`src/rtl/fp_multiply_pipe.sv`:
```
// -----------------------------------------------------------------------------
// fp_multiply_pipe
//   Pipelined IEEE-754-style floating-point multiplier (binary32 by default)
//   with valid/ready flow control and per-result exception flags. It is the
//   multiply stage of the neuron MAC datapath, between operand fetch and the
//   accumulator.
//
//   Pipeline ranks (each with its own valid bit):
//     s0  input capture of the accepted operand pair
//     s1  unpack/classify, special-case resolution, sign XOR, exponent sum
//     s2  (MAN_W+1)x(MAN_W+1) significand multiply
//     out normalise, round-to-nearest-even, pack, flag (product_o/flags_o)
//   An operand pair accepted at clock edge N is presented on valid_o after
//   edge N+3 when nothing stalls.
//
//   Denormal inputs are flushed to signed zero. Tiny results are flushed to
//   signed zero with underflow and inexact set.
//
// Ports
//   clk_i      in   1  clock, rising edge
//   reset_ni   in   1  asynchronous active-low reset
//   valid_i    in   1  a_i/b_i hold a valid operand pair
//   ready_o    out  1  block accepts operands this cycle
//   a_i, b_i   in   W  operands {sign, exp, frac}, W = 1+EXP_W+MAN_W
//   valid_o    out  1  product_o/flags_o valid
//   ready_i    in   1  downstream accepts the result this cycle
//   product_o  out  W  rounded product
//   flags_o    out  4  {invalid, overflow, underflow, inexact}
// -----------------------------------------------------------------------------
module fp_multiply_pipe #(
  parameter int EXP_W = 8,
  parameter int MAN_W = 23
) (
  input  logic                 clk_i,
  input  logic                 reset_ni,
  input  logic                 valid_i,
  output logic                 ready_o,
  input  logic [EXP_W+MAN_W:0] a_i,
  input  logic [EXP_W+MAN_W:0] b_i,
  output logic                 valid_o,
  input  logic                 ready_i,
  output logic [EXP_W+MAN_W:0] product_o,
  output logic [3:0]           flags_o
);

  localparam int W       = 1 + EXP_W + MAN_W;
  localparam int SW      = MAN_W + 1;          // significand incl. hidden bit
  localparam int PW      = 2 * SW;             // full product width
  localparam int EW      = EXP_W + 2;          // signed working exponent
  localparam int BIAS    = 2**(EXP_W-1) - 1;
  localparam int EXP_MAX = 2**EXP_W - 1;

  localparam logic signed [EW-1:0] EXP_MAX_S = EW'(EXP_MAX);
  localparam logic [W-1:0] QNAN = {1'b0, {EXP_W{1'b1}}, 1'b1, {(MAN_W-1){1'b0}}};

  typedef struct packed {
    logic zero;   // exp == 0 (denormals flushed to zero)
    logic inf;
    logic nan;
    logic snan;   // NaN with quiet bit clear
  } class_t;

  function automatic class_t classify(input logic [W-1:0] x);
    class_t c;
    logic   exp_ones;
    logic   frac_nz;
    exp_ones = &x[W-2 -: EXP_W];
    frac_nz  = |x[MAN_W-1:0];
    c.zero   = ~|x[W-2 -: EXP_W];
    c.inf    = exp_ones & ~frac_nz;
    c.nan    = exp_ones & frac_nz;
    c.snan   = exp_ones & frac_nz & ~x[MAN_W-1];
    return c;
  endfunction

  // ---------------------------------------------------------------------------
  // Flow control. advance = !valid_o | ready_i is the single enable for every
  // rank: when it is low the whole pipeline holds (outputs stay stable), when
  // it is high every rank shifts, bubbles included. ready_o equals advance, so
  // an input transfer is valid_i & ready_o and an output transfer is
  // valid_o & ready_i; nothing is dropped or duplicated.
  // ---------------------------------------------------------------------------
  logic advance;
  assign advance = !valid_o || ready_i;
  assign ready_o = advance;

  // s0: captured operands
  logic         s0_valid;
  logic [W-1:0] s0_a;
  logic [W-1:0] s0_b;

  // s1: classified operands
  logic                 s1_valid;
  logic                 s1_sign;
  logic signed [EW-1:0] s1_exp_sum;
  logic [SW-1:0]        s1_sig_a;
  logic [SW-1:0]        s1_sig_b;
  logic                 s1_special;
  logic [W-1:0]         s1_spec_word;
  logic [3:0]           s1_spec_flags;

  // s2: raw product
  logic                 s2_valid;
  logic                 s2_sign;
  logic signed [EW-1:0] s2_exp_sum;
  logic [PW-1:0]        s2_prod;
  logic                 s2_special;
  logic [W-1:0]         s2_spec_word;
  logic [3:0]           s2_spec_flags;

  // ---------------------------------------------------------------------------
  // s1 combinational: classification and special-case resolution. Specials
  // are decided here and carried alongside the arithmetic, overriding it at
  // the output rank.
  // ---------------------------------------------------------------------------
  class_t               a_cls;
  class_t               b_cls;
  logic                 c1_sign;
  logic signed [EW-1:0] c1_exp_sum;
  logic                 c1_special;
  logic [W-1:0]         c1_spec_word;
  logic [3:0]           c1_spec_flags;

  always_comb begin
    a_cls         = classify(s0_a);
    b_cls         = classify(s0_b);
    c1_sign       = s0_a[W-1] ^ s0_b[W-1];
    // Unbiased-sum-plus-bias fits in EXP_W+2 signed bits for every finite pair.
    c1_exp_sum    = EW'(s0_a[W-2 -: EXP_W]) + EW'(s0_b[W-2 -: EXP_W]) - EW'(BIAS);
    c1_special    = 1'b0;
    c1_spec_word  = '0;
    c1_spec_flags = 4'b0000;
    if (a_cls.nan || b_cls.nan) begin
      c1_special    = 1'b1;
      c1_spec_word  = QNAN;
      c1_spec_flags = {a_cls.snan | b_cls.snan, 3'b000};
    end else if ((a_cls.inf && b_cls.zero) || (b_cls.inf && a_cls.zero)) begin
      c1_special    = 1'b1;
      c1_spec_word  = QNAN;
      c1_spec_flags = 4'b1000;
    end else if (a_cls.inf || b_cls.inf) begin
      c1_special    = 1'b1;
      c1_spec_word  = {c1_sign, {EXP_W{1'b1}}, {MAN_W{1'b0}}};
    end else if (a_cls.zero || b_cls.zero) begin
      c1_special    = 1'b1;
      c1_spec_word  = {c1_sign, {(W-1){1'b0}}};
    end
  end

  // ---------------------------------------------------------------------------
  // Output rank combinational: normalise, round, detect range exceptions.
  // The product of two [1,2) significands lies in [1,4); the top bit tells
  // whether a one-place right shift (and exponent increment) is needed.
  // ---------------------------------------------------------------------------
  logic                 c3_top;
  logic [MAN_W-1:0]     c3_frac;
  logic                 c3_guard;
  logic                 c3_sticky;
  logic                 c3_round_up;
  logic [SW-1:0]        c3_frac_r;
  logic                 c3_carry;
  logic signed [EW-1:0] c3_exp;
  logic                 c3_overflow;
  logic                 c3_underflow;
  logic                 c3_inexact;
  logic [W-1:0]         c3_word;
  logic [3:0]           c3_flags;

  always_comb begin
    c3_top = s2_prod[PW-1];
    if (c3_top) begin
      c3_frac   = s2_prod[PW-2 -: MAN_W];
      c3_guard  = s2_prod[PW-2-MAN_W];
      c3_sticky = |s2_prod[PW-3-MAN_W:0];
    end else begin
      c3_frac   = s2_prod[PW-3 -: MAN_W];
      c3_guard  = s2_prod[PW-3-MAN_W];
      c3_sticky = |s2_prod[PW-4-MAN_W:0];
    end
    c3_inexact  = c3_guard | c3_sticky;
    // Ties-to-even: round up on guard unless it is an exact tie with an even LSB.
    c3_round_up = c3_guard & (c3_sticky | c3_frac[0]);
    c3_frac_r   = {1'b0, c3_frac} + SW'(c3_round_up);
    // A carry out of rounding leaves the fraction all zeros; only the
    // exponent needs bumping.
    c3_carry    = c3_frac_r[MAN_W];
    c3_exp      = s2_exp_sum + EW'(c3_top) + EW'(c3_carry);

    c3_overflow  = !c3_exp[EW-1] && (c3_exp >= EXP_MAX_S);
    c3_underflow = c3_exp[EW-1] || (c3_exp == '0);

    c3_word  = {s2_sign, c3_exp[EXP_W-1:0], c3_frac_r[MAN_W-1:0]};
    c3_flags = {3'b000, c3_inexact};
    if (s2_special) begin
      c3_word  = s2_spec_word;
      c3_flags = s2_spec_flags;
    end else if (c3_overflow) begin
      c3_word  = {s2_sign, {EXP_W{1'b1}}, {MAN_W{1'b0}}};
      c3_flags = 4'b0101;
    end else if (c3_underflow) begin
      c3_word  = {s2_sign, {(W-1){1'b0}}};
      c3_flags = 4'b0011;
    end
  end

  // ---------------------------------------------------------------------------
  // Pipeline registers. Data registers load on every advance; only the
  // output rank is gated by its incoming valid so a bubble never disturbs
  // the last presented result.
  // ---------------------------------------------------------------------------
  always_ff @(posedge clk_i or negedge reset_ni) begin
    if (!reset_ni) begin
      s0_valid      <= 1'b0;
      s0_a          <= '0;
      s0_b          <= '0;
      s1_valid      <= 1'b0;
      s1_sign       <= 1'b0;
      s1_exp_sum    <= '0;
      s1_sig_a      <= '0;
      s1_sig_b      <= '0;
      s1_special    <= 1'b0;
      s1_spec_word  <= '0;
      s1_spec_flags <= 4'b0000;
      s2_valid      <= 1'b0;
      s2_sign       <= 1'b0;
      s2_exp_sum    <= '0;
      s2_prod       <= '0;
      s2_special    <= 1'b0;
      s2_spec_word  <= '0;
      s2_spec_flags <= 4'b0000;
      valid_o       <= 1'b0;
      product_o     <= '0;
      flags_o       <= 4'b0000;
    end else if (advance) begin
      s0_valid      <= valid_i;
      s0_a          <= a_i;
      s0_b          <= b_i;

      s1_valid      <= s0_valid;
      s1_sign       <= c1_sign;
      s1_exp_sum    <= c1_exp_sum;
      s1_sig_a      <= {1'b1, s0_a[MAN_W-1:0]};
      s1_sig_b      <= {1'b1, s0_b[MAN_W-1:0]};
      s1_special    <= c1_special;
      s1_spec_word  <= c1_spec_word;
      s1_spec_flags <= c1_spec_flags;

      s2_valid      <= s1_valid;
      s2_sign       <= s1_sign;
      s2_exp_sum    <= s1_exp_sum;
      s2_prod       <= PW'(s1_sig_a) * PW'(s1_sig_b);
      s2_special    <= s1_special;
      s2_spec_word  <= s1_spec_word;
      s2_spec_flags <= s1_spec_flags;

      valid_o       <= s2_valid;
      if (s2_valid) begin
        product_o   <= c3_word;
        flags_o     <= c3_flags;
      end
    end
  end

endmodule

```
`config.mk`:
```
export PLATFORM = ihp-sg13g2
export DESIGN_NAME = fp_multiply_pipe
export DESIGN_NICKNAME = d
export VERILOG_FILES = /design/src/rtl/fp_multiply_pipe.sv
export SDC_FILE = /design/constraint.sdc
export NUM_CORES = 2
export LEC_CHECK = 0
export ABC_CLOCK_PERIOD_IN_PS = 4300
export BUFFER_PORTS_ARGS = -buffer_cell sg13g2_buf_2
export CORE_ASPECT_RATIO = 1.75
export CORE_MARGIN = 22
export CORE_UTILIZATION = 50
export CTS_BUF_LIST = sg13g2_buf_16
export DETAILED_ROUTE_END_ITERATION = 6
export PLACE_DENSITY = 0.68
export SLEW_MARGIN = 25
export SYNTH_ARGS = -nofsm -noshare
export SYNTH_HDL_FRONTEND = slang
export SYNTH_SLANG_ARGS = --single-unit
```
`constraint.sdc`:
```
create_clock -name clk_i -period 4.3 [get_ports clk_i]
set_clock_uncertainty 0.15 [all_clocks]
set_input_delay 0.86 -clock clk_i [delete_from_list [all_inputs] [get_ports clk_i]]
set_output_delay 0.86 -clock clk_i [all_outputs]
set_load 0.03 [all_outputs]
```
`ihp-sg13g2_excerpts/config.mk`:
```
# Excerpt of ihp-sg13g2/config.mk
# The design's config.mk overrides what is set with ?=.
export DONT_USE_CELLS += \
sg13g2_lgcp_1 \
sg13g2_sighold \
sg13g2_slgcp_1 \
sg13g2_dfrbp_2
export MIN_ROUTING_LAYER    ?= Metal2
export MAX_ROUTING_LAYER    ?= Metal5
```
`ihp-sg13g2_excerpts/tech.lef`:
```
# Excerpt of ihp-sg13g2/lef/sg13g2_tech.lef
LAYER Metal1
  TYPE ROUTING ;
  DIRECTION HORIZONTAL ;
  PITCH 0.42 ;
  WIDTH 0.16 ;
END Metal1
LAYER Metal2
  TYPE ROUTING ;
  DIRECTION VERTICAL ;
  PITCH 0.48 ;
  WIDTH 0.20 ;
END Metal2
LAYER Metal3
  TYPE ROUTING ;
  DIRECTION HORIZONTAL ;
  PITCH 0.42 ;
  WIDTH 0.20 ;
END Metal3
LAYER Metal4
  TYPE ROUTING ;
  DIRECTION VERTICAL ;
  PITCH 0.48 ;
  WIDTH 0.20 ;
END Metal4
LAYER Metal5
  TYPE ROUTING ;
  DIRECTION HORIZONTAL ;
  PITCH 0.42 ;
  WIDTH 0.20 ;
END Metal5
# Excerpt of ihp-sg13g2/lef/sg13g2_stdcell.lef
SITE CoreSite
  CLASS CORE ;
  SIZE 0.48 BY 3.78 ;
END CoreSite
```
`ihp-sg13g2_excerpts/setRC.tcl`:
```
# Excerpt of ihp-sg13g2/setRC.tcl
# kohm/um and pF/um, for estimates until the routed wires are extracted.
set_layer_rc -layer Metal2 -resistance 2.53519E-03 -capacitance 1.69121E-04
set_layer_rc -layer Metal3 -resistance 1.54329E-03 -capacitance 1.82832E-04
set_layer_rc -layer Metal4 -resistance 6.31424E-04 -capacitance 1.66454E-04
set_layer_rc -layer Metal5 -resistance 6.84051E-04 -capacitance 8.57431E-05
set_wire_rc -signal -resistance 2.07259E-03 -capacitance 1.73072E-04
set_wire_rc -clock -resistance 2.48603E-03 -capacitance 1.44812E-04
```
`ihp-sg13g2_excerpts/cells.lib`:
```
/* Parts of the Liberty data used for synthesis and timing (excerpt, values as in the source).
   Cells: for some kinds of gate, the type with the most total area after synthesis. It also covers
   part of the worst setup path after layout. Delay tables are given for some arcs of that path, cut
   to the rows and columns near its slews and loads. Of an arc's conditions, only those that set its
   delay on the path are kept. The other tables are samples, cut to their first index points.
   Everything else is left out. */
/* ihp-sg13g2/lib/sg13g2_stdcell_typ_1p20V_25C.lib */
library (sg13g2_stdcell_typ_1p20V_25C) {
  delay_model : table_lookup;
  capacitive_load_unit (1,pf);
  leakage_power_unit : "1pW";
  time_unit : "1ns";
  voltage_unit : "1V";
  nom_temperature : 25;
  nom_voltage : 1.2;
  operating_conditions (sg13g2_stdcell_typ_1p20V_25C) {
    process : 1;
    temperature : 25;
    voltage : 1.2;
  }
  power_lut_template (POWER_7x7ds1) {
    variable_1 : input_transition_time;
    variable_2 : total_output_net_capacitance;
  }
  lu_table_template (TIMING_DELAY_7x7ds1) {
    variable_1 : input_net_transition;
    variable_2 : total_output_net_capacitance;
  }
  cell (sg13g2_a221oi_1) {
    area : 14.5152;
    pin (Y) {
      direction : "output";
      function : "!((A1*A2)+(B1*B2)+C1)";
      timing () {
        related_pin : "A2";
        timing_sense : negative_unate;
        timing_type : combinational;
        when : "(A1 * B1 * !B2 * !C1)";
        cell_rise (TIMING_DELAY_7x7ds1) {
          index_1 ("0.0186, 0.0966");
          index_2 ("0.001, 0.0234");
          values ( \
            "0.118621, 0.318279", \
            "0.148888, 0.349803" \
          );
        }
      }
    }
    pin (A1) {
      direction : "input";
      capacitance : 0.00296655;
      rise_capacitance : 0.00294125;
      fall_capacitance : 0.00299185;
    }
    pin (A2) {
      direction : "input";
      capacitance : 0.00300247;
      rise_capacitance : 0.00305076;
      fall_capacitance : 0.00295419;
    }
    pin (B1) {
      direction : "input";
      capacitance : 0.00292453;
      rise_capacitance : 0.00291621;
      fall_capacitance : 0.00293285;
    }
    pin (B2) {
      direction : "input";
      capacitance : 0.00302059;
      rise_capacitance : 0.00308525;
      fall_capacitance : 0.00295594;
    }
    pin (C1) {
      direction : "input";
      capacitance : 0.0028559;
      rise_capacitance : 0.00293337;
      fall_capacitance : 0.00277843;
    }
  }
  cell (sg13g2_dfrbpq_1) {
    area : 48.9888;
    cell_leakage_power : 510.516;
    pin (Q) {
      direction : "output";
      function : "IQ";
    }
    pin (CLK) {
      direction : "input";
      capacitance : 0.00276968;
      rise_capacitance : 0.00296935;
      fall_capacitance : 0.00253673;
    }
    pin (D) {
      direction : "input";
      capacitance : 0.00141962;
      rise_capacitance : 0.00140953;
      fall_capacitance : 0.00142972;
    }
    pin (RESET_B) {
      direction : "input";
      capacitance : 0.00508666;
      rise_capacitance : 0.00509659;
      fall_capacitance : 0.00507838;
    }
    ff (IQ,IQN) {
      clear : "RESET_B'";
      clocked_on : "CLK";
      next_state : "D";
    }
  }
  cell (sg13g2_nand2_1) {
    area : 7.2576;
    cell_leakage_power : 81.2456;
    pin (Y) {
      direction : "output";
      function : "!(A*B)";
    }
    pin (A) {
      direction : "input";
      capacitance : 0.00288593;
      rise_capacitance : 0.00292764;
      fall_capacitance : 0.00284422;
    }
    pin (B) {
      direction : "input";
      capacitance : 0.00297812;
      rise_capacitance : 0.00309603;
      fall_capacitance : 0.0028602;
    }
  }
  cell (sg13g2_nand2_2) {
    area : 10.8864;
    pin (Y) {
      direction : "output";
      function : "!(A*B)";
      timing () {
        related_pin : "B";
        timing_sense : negative_unate;
        timing_type : combinational;
        cell_fall (TIMING_DELAY_7x7ds1) {
          index_1 ("0.0966, 0.174, 0.3294");
          index_2 ("0.001, 0.0468, 0.078");
          values ( \
            "0.0573555, 0.170153, 0.237361", \
            "0.0707263, 0.201703, 0.271956", \
            "0.0874377, 0.253501, 0.332187" \
          );
        }
      }
    }
    pin (A) {
      direction : "input";
      capacitance : 0.00559162;
      rise_capacitance : 0.00568422;
      fall_capacitance : 0.00549903;
    }
    pin (B) {
      direction : "input";
      capacitance : 0.00571313;
      rise_capacitance : 0.00595231;
      fall_capacitance : 0.00547395;
    }
  }
  cell (sg13g2_o21ai_1) {
    area : 9.072;
    cell_leakage_power : 126.64;
    pin (Y) {
      direction : "output";
      function : "!((A1+A2)*B1)";
      timing () {
        related_pin : "A1";
        timing_sense : negative_unate;
        timing_type : combinational;
        cell_fall (TIMING_DELAY_7x7ds1) {
          index_1 ("0.174, 0.3294, 0.6408");
          index_2 ("0.001, 0.0234");
          values ( \
            "0.089886, 0.206298", \
            "0.11147, 0.254549", \
            "0.137592, 0.328458" \
          );
        }
      }
    }
    pin (A1) {
      direction : "input";
      capacitance : 0.00337155;
      rise_capacitance : 0.00346418;
      fall_capacitance : 0.00327892;
    }
    pin (A2) {
      direction : "input";
      capacitance : 0.0033406;
      rise_capacitance : 0.00352754;
      fall_capacitance : 0.00315366;
    }
    pin (B1) {
      direction : "input";
      capacitance : 0.00320963;
      rise_capacitance : 0.00329962;
      fall_capacitance : 0.00311964;
    }
  }
  cell (sg13g2_xnor2_1) {
    area : 14.5152;
    cell_leakage_power : 194.767;
    pin (Y) {
      direction : "output";
      function : "!(A^B)";
      internal_power () {
        related_pin : "B";
        rise_power (POWER_7x7ds1) {
          index_1 ("0.0186, 0.0966");
          index_2 ("0.001, 0.0234, 0.039");
          values ( \
            "0.00795466, 0.0079216, 0.00774113", \
            "0.00761747, 0.00777512, 0.00773681" \
          );
        }
      }
    }
    pin (A) {
      direction : "input";
      capacitance : 0.00562179;
      rise_capacitance : 0.00565498;
      fall_capacitance : 0.0055886;
    }
    pin (B) {
      direction : "input";
      capacitance : 0.00508831;
      rise_capacitance : 0.00510961;
      fall_capacitance : 0.00506701;
    }
  }
  cell (sg13g2_xor2_1) {
    area : 14.5152;
    pin (X) {
      direction : "output";
      function : "(A^B)";
      timing () {
        related_pin : "B";
        timing_sense : positive_unate;
        timing_type : combinational;
        when : "!A";
        cell_rise (TIMING_DELAY_7x7ds1) {
          index_1 ("0.0186, 0.0966, 0.174");
          index_2 ("0.001, 0.0234");
          values ( \
            "0.0748588, 0.203347", \
            "0.106176, 0.236836", \
            "0.127468, 0.258204" \
          );
        }
      }
    }
    pin (A) {
      direction : "input";
      capacitance : 0.00574527;
      rise_capacitance : 0.00581365;
      fall_capacitance : 0.00567688;
    }
    pin (B) {
      direction : "input";
      capacitance : 0.00513561;
      rise_capacitance : 0.00521677;
      fall_capacitance : 0.00505445;
    }
  }
}
```
# == Word level (Yosys, flattened, before mapping) ==
# Index checks and enable logic that the tools add are counted.
# word_totals
in_bits,68
ff_bits,296
word_cells,85
# op_classes
mul,1
n_mux,19
bitwise,15
addsub,5
reduce_logical,23
n_lt_le_gt_ge,1
# op_table
op,count
two-way mux 32 bit,5
OR reduction 23 bit,3
two-way mux 31 bit,2
multiplier 24 x 24 -> 48 bit,1
adder 23 x 1 -> 24 bit,1
two-way mux 23 bit,1
OR reduction 22 bit,1
adder 10 x 1 -> 10 bit,2
AND reduction 8 bit,2
OR reduction 8 bit,2
two-way mux 4 bit,3
"greater-or-equal comparator 10 x 9 -> 1 bit, second input constant",1
zero test 10 bit,1
"subtractor 9 x 7 -> 10 bit, second input constant",1
adder 8 x 8 -> 9 bit,1
AND 1 bit,7
logical OR 1 bit,6
two-way mux 1 bit,6
zero test 1 bit,4
NOT 1 bit,4
logical AND 1 bit,3
two-way mux 3 bit,1
bitwise OR 1 bit,3
two-way mux 2 bit,1
other kinds (2),2

# == Depth between registers and ports, before layout ==
# depth
depth_word,11
depth_mapped,41
mapped_depth_nobuf,30

# == Least setup slack after synthesis ==
# OpenSTA, ideal clock, no wires.
# synth_timing
kind,reg-to-reg
startpoint,register s1_sig_b[6]
endpoint,register s2_prod[45]
setup_ps,126
path_buffers,8
required_ps,4024
path_slack_ps,-374
period_less_slack_ps,4674
arrival_ps,4398
stages_incl_launch_ff,39
path_cell_list,dfrbpq_1 > buf_8 > buf_4 > nand4_1 > o21ai_1 > xor2_1 > xnor2_1 > xor2_1 > xnor2_1 > xor2_1 > xnor2_1 > a21o_1 > a21o_1 > buf_2 > xor2_1 > xnor2_1 > o21ai_1 > a221oi_1 > [... 3 more ...] > buf_2 > or4_1 > buf_2 > a21oi_2 > or2_1 > a221oi_1 > buf_2 > a21oi_2 > o21ai_1 > nand2_2 > a221oi_1 > o21ai_1 > a22oi_1 > buf_4 > a21oi_2 > o21ai_1 > xor2_1 > o21ai_1
# synth_via
elab_chain_cells,1
# synth_lines
item,line,text
from (decl),97,logic [SW-1:0] s1_sig_b;
from (signal assigned),243,"s1_sig_b <= {1'b1, s0_b[MAN_W-1:0]};"
multiplier 24 x 24 -> 48 bit,251,s2_prod <= PW'(s1_sig_a) * PW'(s1_sig_b);
to (signal assigned),251,
to (decl),106,logic [PW-1:0] s2_prod;
# Every way passes these cells.
# A chain may end at the register's enable or synchronous reset.

# == Final worst setup path ==
# layout_timing
startpoint,register s1_sig_a[6]
endpoint,register s2_prod[45]
# layout_via
elab_chain_cells,1
# layout_lines
item,line,text
from (decl),96,logic [SW-1:0] s1_sig_a;
from (signal assigned),242,"s1_sig_a <= {1'b1, s0_a[MAN_W-1:0]};"
multiplier 24 x 24 -> 48 bit,251,
# Every way passes these cells.

# == Cells and area after synthesis, for the excerpt's cell types ==
# synth_cells_by_type
cell,count,area_um2
xnor2_1,798,11583.1
dfrbpq_1,231,11316.4
nand2_1,984,7141.5
o21ai_1,545,4944.2
xor2_1,297,4311.0
a221oi_1,44,638.7
nand2_2,4,43.5
types not in the excerpt (26),2640,25721.7
all cells,5543,65700.2

# == Cell delays on the worst setup path of the routed design ==
# Loads are pin plus wire capacitance. Wire resistance can move a delay away from a plain table lookup.
# layout_path_start
kind,reg-to-reg
launch_clk_at_ns,0.2630
# layout_arcs
cell,pins,edges,input_wire_delay_ns,input_transition_ns,load_pF,cell_delay_ns
dfrbpq_2,CLK->Q,rise->rise,0.0000,0.0270,0.0307,0.2175
buf_8,A->X,rise->rise,0.0010,0.0733,0.0325,0.0945
buf_4,A->X,rise->rise,0.0014,0.0311,0.0462,0.1134
nand2_1,A->Y,rise->fall,0.0013,0.0609,0.0156,0.1102
o21ai_1,A1->Y,fall->rise,0.0002,0.1037,0.0117,0.1738
xor2_1,A->X,rise->rise,0.0001,0.1485,0.0066,0.1582
xnor2_1,A->Y,rise->rise,0.0001,0.0885,0.0145,0.1612
xnor2_1,B->Y,rise->rise,0.0003,0.1520,0.0135,0.1733
buf_1,A->X,rise->rise,0.0002,0.1510,0.0058,0.1120
xnor2_1,B->Y,rise->fall,0.0000,0.0375,0.0119,0.0958
buf_2,A->X,fall->fall,0.0001,0.0892,0.0146,0.1124
a221oi_1,A2->Y,fall->rise,0.0002,0.0361,0.0120,0.2232
[... 13 more ...],--,--,--,--,--,--
a221oi_1,B2->Y,fall->rise,0.0002,0.0528,0.0036,0.1429
buf_2,A->X,rise->rise,0.0000,0.1140,0.0168,0.1236
a21oi_2,A2->Y,rise->fall,0.0002,0.0473,0.0045,0.0588
o21ai_1,A1->Y,fall->rise,0.0000,0.0464,0.0076,0.1236
nand2_2,B->Y,rise->fall,0.0001,0.1093,0.0102,0.0826
a221oi_1,B2->Y,fall->rise,0.0001,0.0498,0.0090,0.1908
o21ai_1,A1->Y,rise->fall,0.0002,0.1761,0.0087,0.1302
a22oi_1,B2->Y,fall->rise,0.0001,0.0832,0.0154,0.1613
a21oi_2,A2->Y,rise->fall,0.0001,0.1614,0.0042,0.0919
o21ai_1,A1->Y,fall->rise,0.0000,0.0485,0.0063,0.1155
xor2_1,B->X,rise->rise,0.0000,0.0984,0.0044,0.1267
o21ai_1,A2->Y,rise->fall,0.0000,0.0745,0.0016,0.0589
# layout_path_end
arrival_ns,5.0502
required_ns,4.2980
path_slack_ns,-0.7522

==> flow_summary.json <==
{
  "r2r_end": "s2_prod[45]$_DFFE_PN0P_",
  "worst_setup_path_end_kind": "flip-flop",
  "cts.sink_count": 231,
  "required_ps": 4300,
  "antenna_found_initial": 0,
  "fp.dieH_um": 524,
  "ys_ff_latch": 231,
  "syn_to_final_growth_pct": 25.8,
  "ys_warn_count": 1,
  "hold_violations": 0,
  "reg2regPathDepth": 36,
  "worst_hold_slack_ps": 134,
  "tap_cells": 0,
  "grt_pass1_wl_mm": 267,
  "setup_slack_ps": -752,
  "drt_wl_total_mm": 177,
  "slowest_delay_ps": 220,
  "synth_commonest_cells": "984 x nand2_1, 798 x xnor2_1, 545 x o21ai_1",
  "ctsRootBufferMaster": "buf_16",
  "cts-htree-levels": 3,
  "max_freq_ghz": 0.198,
  "synthDistinctLibCells": 33,
  "synth_top_area_share_pct": 17.6,
  "r2r-start": "s1_sig_a[6]$_DFFE_PN0P_",
  "syn_area_um2": 65700,
  "initial_core_util_pct": 50.4,
  "ys_seq_area_share_pct": 17.2,
  "synth_comb_area_leader": "simple AND/OR/NAND/NOR gates",
  "drv_slew": 0,
  "grt-ovfl-total": 0,
  "maxCapViolCount": 0,
  "min_to": "s1_exp_sum[6]$_DFFE_PN0P_",
  "clk_latency_ps": 270,
  "die_w_um": 318,
  "io-pin-count": 106,
  "syn_nets": 5611,
  "synth_largest_area_cell": "xnor2_1",
  "drt-vias-per-instance": 5.91,
  "violations": "negative setup slack",
  "hold_buffers": 0,
  "cts_buffers": 38,
  "clockBufferDepth": 3,
  "synthSimpleGateAreaFrac_pct": 28.7,
  "grt_pass1_vias": 38292,
  "clkTransAtPathRegs_ps": 30,
  "setup_viol": 22,
  "first_pass_iters": 7,
  "hold_path_class": "flip-flop to flip-flop",
  "synth_ff_type": "dfrbpq_1",
  "fp.dieArea_um2": 167000,
  "synth.most_common_cell": "nand2_1",
  "core_area_um2": 130000,
  "synth-xor-area-share_pct": 24.2,
  "drv_fanout": 0,
  "cts_tree": "done",
  "worstPathMaxFanout": 7,
  "synth_area_leaders": "xnor2_1 18%, dfrbpq_1 17%, nand2_1 11%",
  "fin_nets": 7458,
  "layout-drive-gt1-share_pct": 8.64,
  "num_vias": 43714,
  "gp_congestion": 0.532,
  "drc": 0,
  "whs_path_depth": 2,
  "critPathKind": "flip-flop to flip-flop",
  "drtAntennaViolNets": 0,
  "min_period_over_period_pct": 117,
  "r2r_slack_ps": -750,
  "outcome": "finished, violations left",
  "first_iter_violations": 3136,
  "wire_per_inst_um": 23.9,
  "slew_headroom_pct": 83.1,
  "arrival_ps": 5050,
  "rsz0062_at_grt": "true",
  "track_usage_pct": 13.5,
  "antennaDiodeCount": 0,
  "cp_slowest_cell": "dfrbpq_2",
  "crit_top_cell": "o21ai_1",
  "worstHoldStart": "s1_exp_sum[6]$_DFFE_PN0P_",
  "grt_max_degree": 9,
  "period_minus_slack_ps": 5050,
  "std_cell_rows": 126,
  "syn_area_per_cell_um2": 11.9,
  "synthMuxAreaShare_pct": 4.17,
  "io_buffers": 105,
  "tightest_slew_ps": 424,
  "startpoint_type": "flip-flop",
  "dp_hpwl_mm": 148,
  "synth_compound_area_share_pct": 17.1,
  "syn_inst": 5543
}
## cell type report
cell class	instances	area, um2
Sequential cell	231	11300
Clock inverter	1	5.44
Inverter	117	637
Timing Repair Buffer	2324	19600
Multi-Input combinational cell	4678	49200
Clock buffer	41	1860
Fill cell	7270	47700
## layout by cell type, fill, tap and decap left out, types with 148 or more instances in the layout
| cell type | instances |
|---|---|
| dfrbpq_1 | 218 |
| xnor2_1 | 798 |
| buf_2 | 345 |
| nor2_1 | 373 |
| or2_1 | 170 |
| a21oi_1 | 303 |
| o21ai_1 | 545 |
| xor2_1 | 297 |
| mux2_1 | 148 |
| nand2_1 | 960 |
| and2_1 | 185 |
| buf_1 | 1843 |
## metrics by stage
| step | cells | setup slack (ps) | setup TNS, ps | cell area (um2) | util, % |
|---|---|---|---|---|---|
| detailed placement | 7145 | -955 | -14750 | 78200 | 60.0 |
| CTS | 7341 | -553 | -7950 | 81700 | 62.7 |
| global placement | 7144 | -726 | -8730 | 78200 | 60.0 |
| global route | 7392 | -1100 | -19270 | 82600 | 63.4 |
| floorplan | 5543 | -251 | -661 | 65900 | - |
| finish | 7392 | -752 | -11300 | 82600 | 63.4 |
## critical path, delay by kind of cell (launching register included)
family                 cells  cell delay, ps
flip-flops                 1             220
buffers and inverters      7             780
XOR/XNOR                   6             850
AO/OA/AOI/OAI             17            2260
AND/OR/NAND/NOR            6             650
## routing by layer
layer	share of wire, %	track usage [%]	up-vias	wire length [um]
Metal1	-	-	22073	-
Metal2	54	39.0	19187	95900
Metal3	32	15.2	2438	56300
Metal4	14	2.67	16	24700
Metal5	0.041	0	-	73
## registers in the layout (all words and copies together), names as in the netlist, 3 cells and up
| register | count |
|---|---|
| s2_spec_word | 3 |
| product_o | 32 |
| s2_prod | 48 |
| s0_b | 32 |
| s1_spec_word | 3 |
| s1_sig_a | 24 |
| s1_exp_sum | 10 |
| s0_a | 32 |
| s1_sig_b | 23 |
| flags_o | 4 |
| s2_exp_sum | 10 |
## worst max-delay path by stage
stage                             startpoint                 endpoint  slack (ps)  depth (start not counted)
floorplan            s1_sig_b[6]$_DFFE_PN0P_  s2_prod[45]$_DFFE_PN0P_        -250                         38
global placement     s1_sig_a[5]$_DFFE_PN0P_  s2_prod[45]$_DFFE_PN0P_        -730                         36
detailed placement   s1_sig_b[9]$_DFFE_PN0P_  s2_prod[45]$_DFFE_PN0P_        -960                         34
CTS                  s1_sig_a[7]$_DFFE_PN0P_  s2_prod[46]$_DFFE_PN0P_        -550                         36
global route        s1_sig_a[10]$_DFFE_PN0P_  s2_prod[45]$_DFFE_PN0P_       -1100                         37
finish               s1_sig_a[6]$_DFFE_PN0P_  s2_prod[45]$_DFFE_PN0P_        -750                         36
## cells by family (layout without fill, tap and decap cells)
family / Yosys count / after routing
simple gates: 2290 / 2290
buf+inv: 634 / 2483
compound gates: 1142 / 1142
flops: 231 / 231
mux: 151 / 151
xor+xnor: 1095 / 1095
## what timing repair did
| item | in CTS | in global routing |
|---|---|---|
| resized for setup | 111 | 112 |
| pin swaps | 158 | 192 |
| endpoints found under the setup margin | 34 | 62 |
| setup buffers | 157 | 73 |
Power is not shown: default switching activity piles up to over one toggle a cycle in this logic, so the estimate is an artifact.
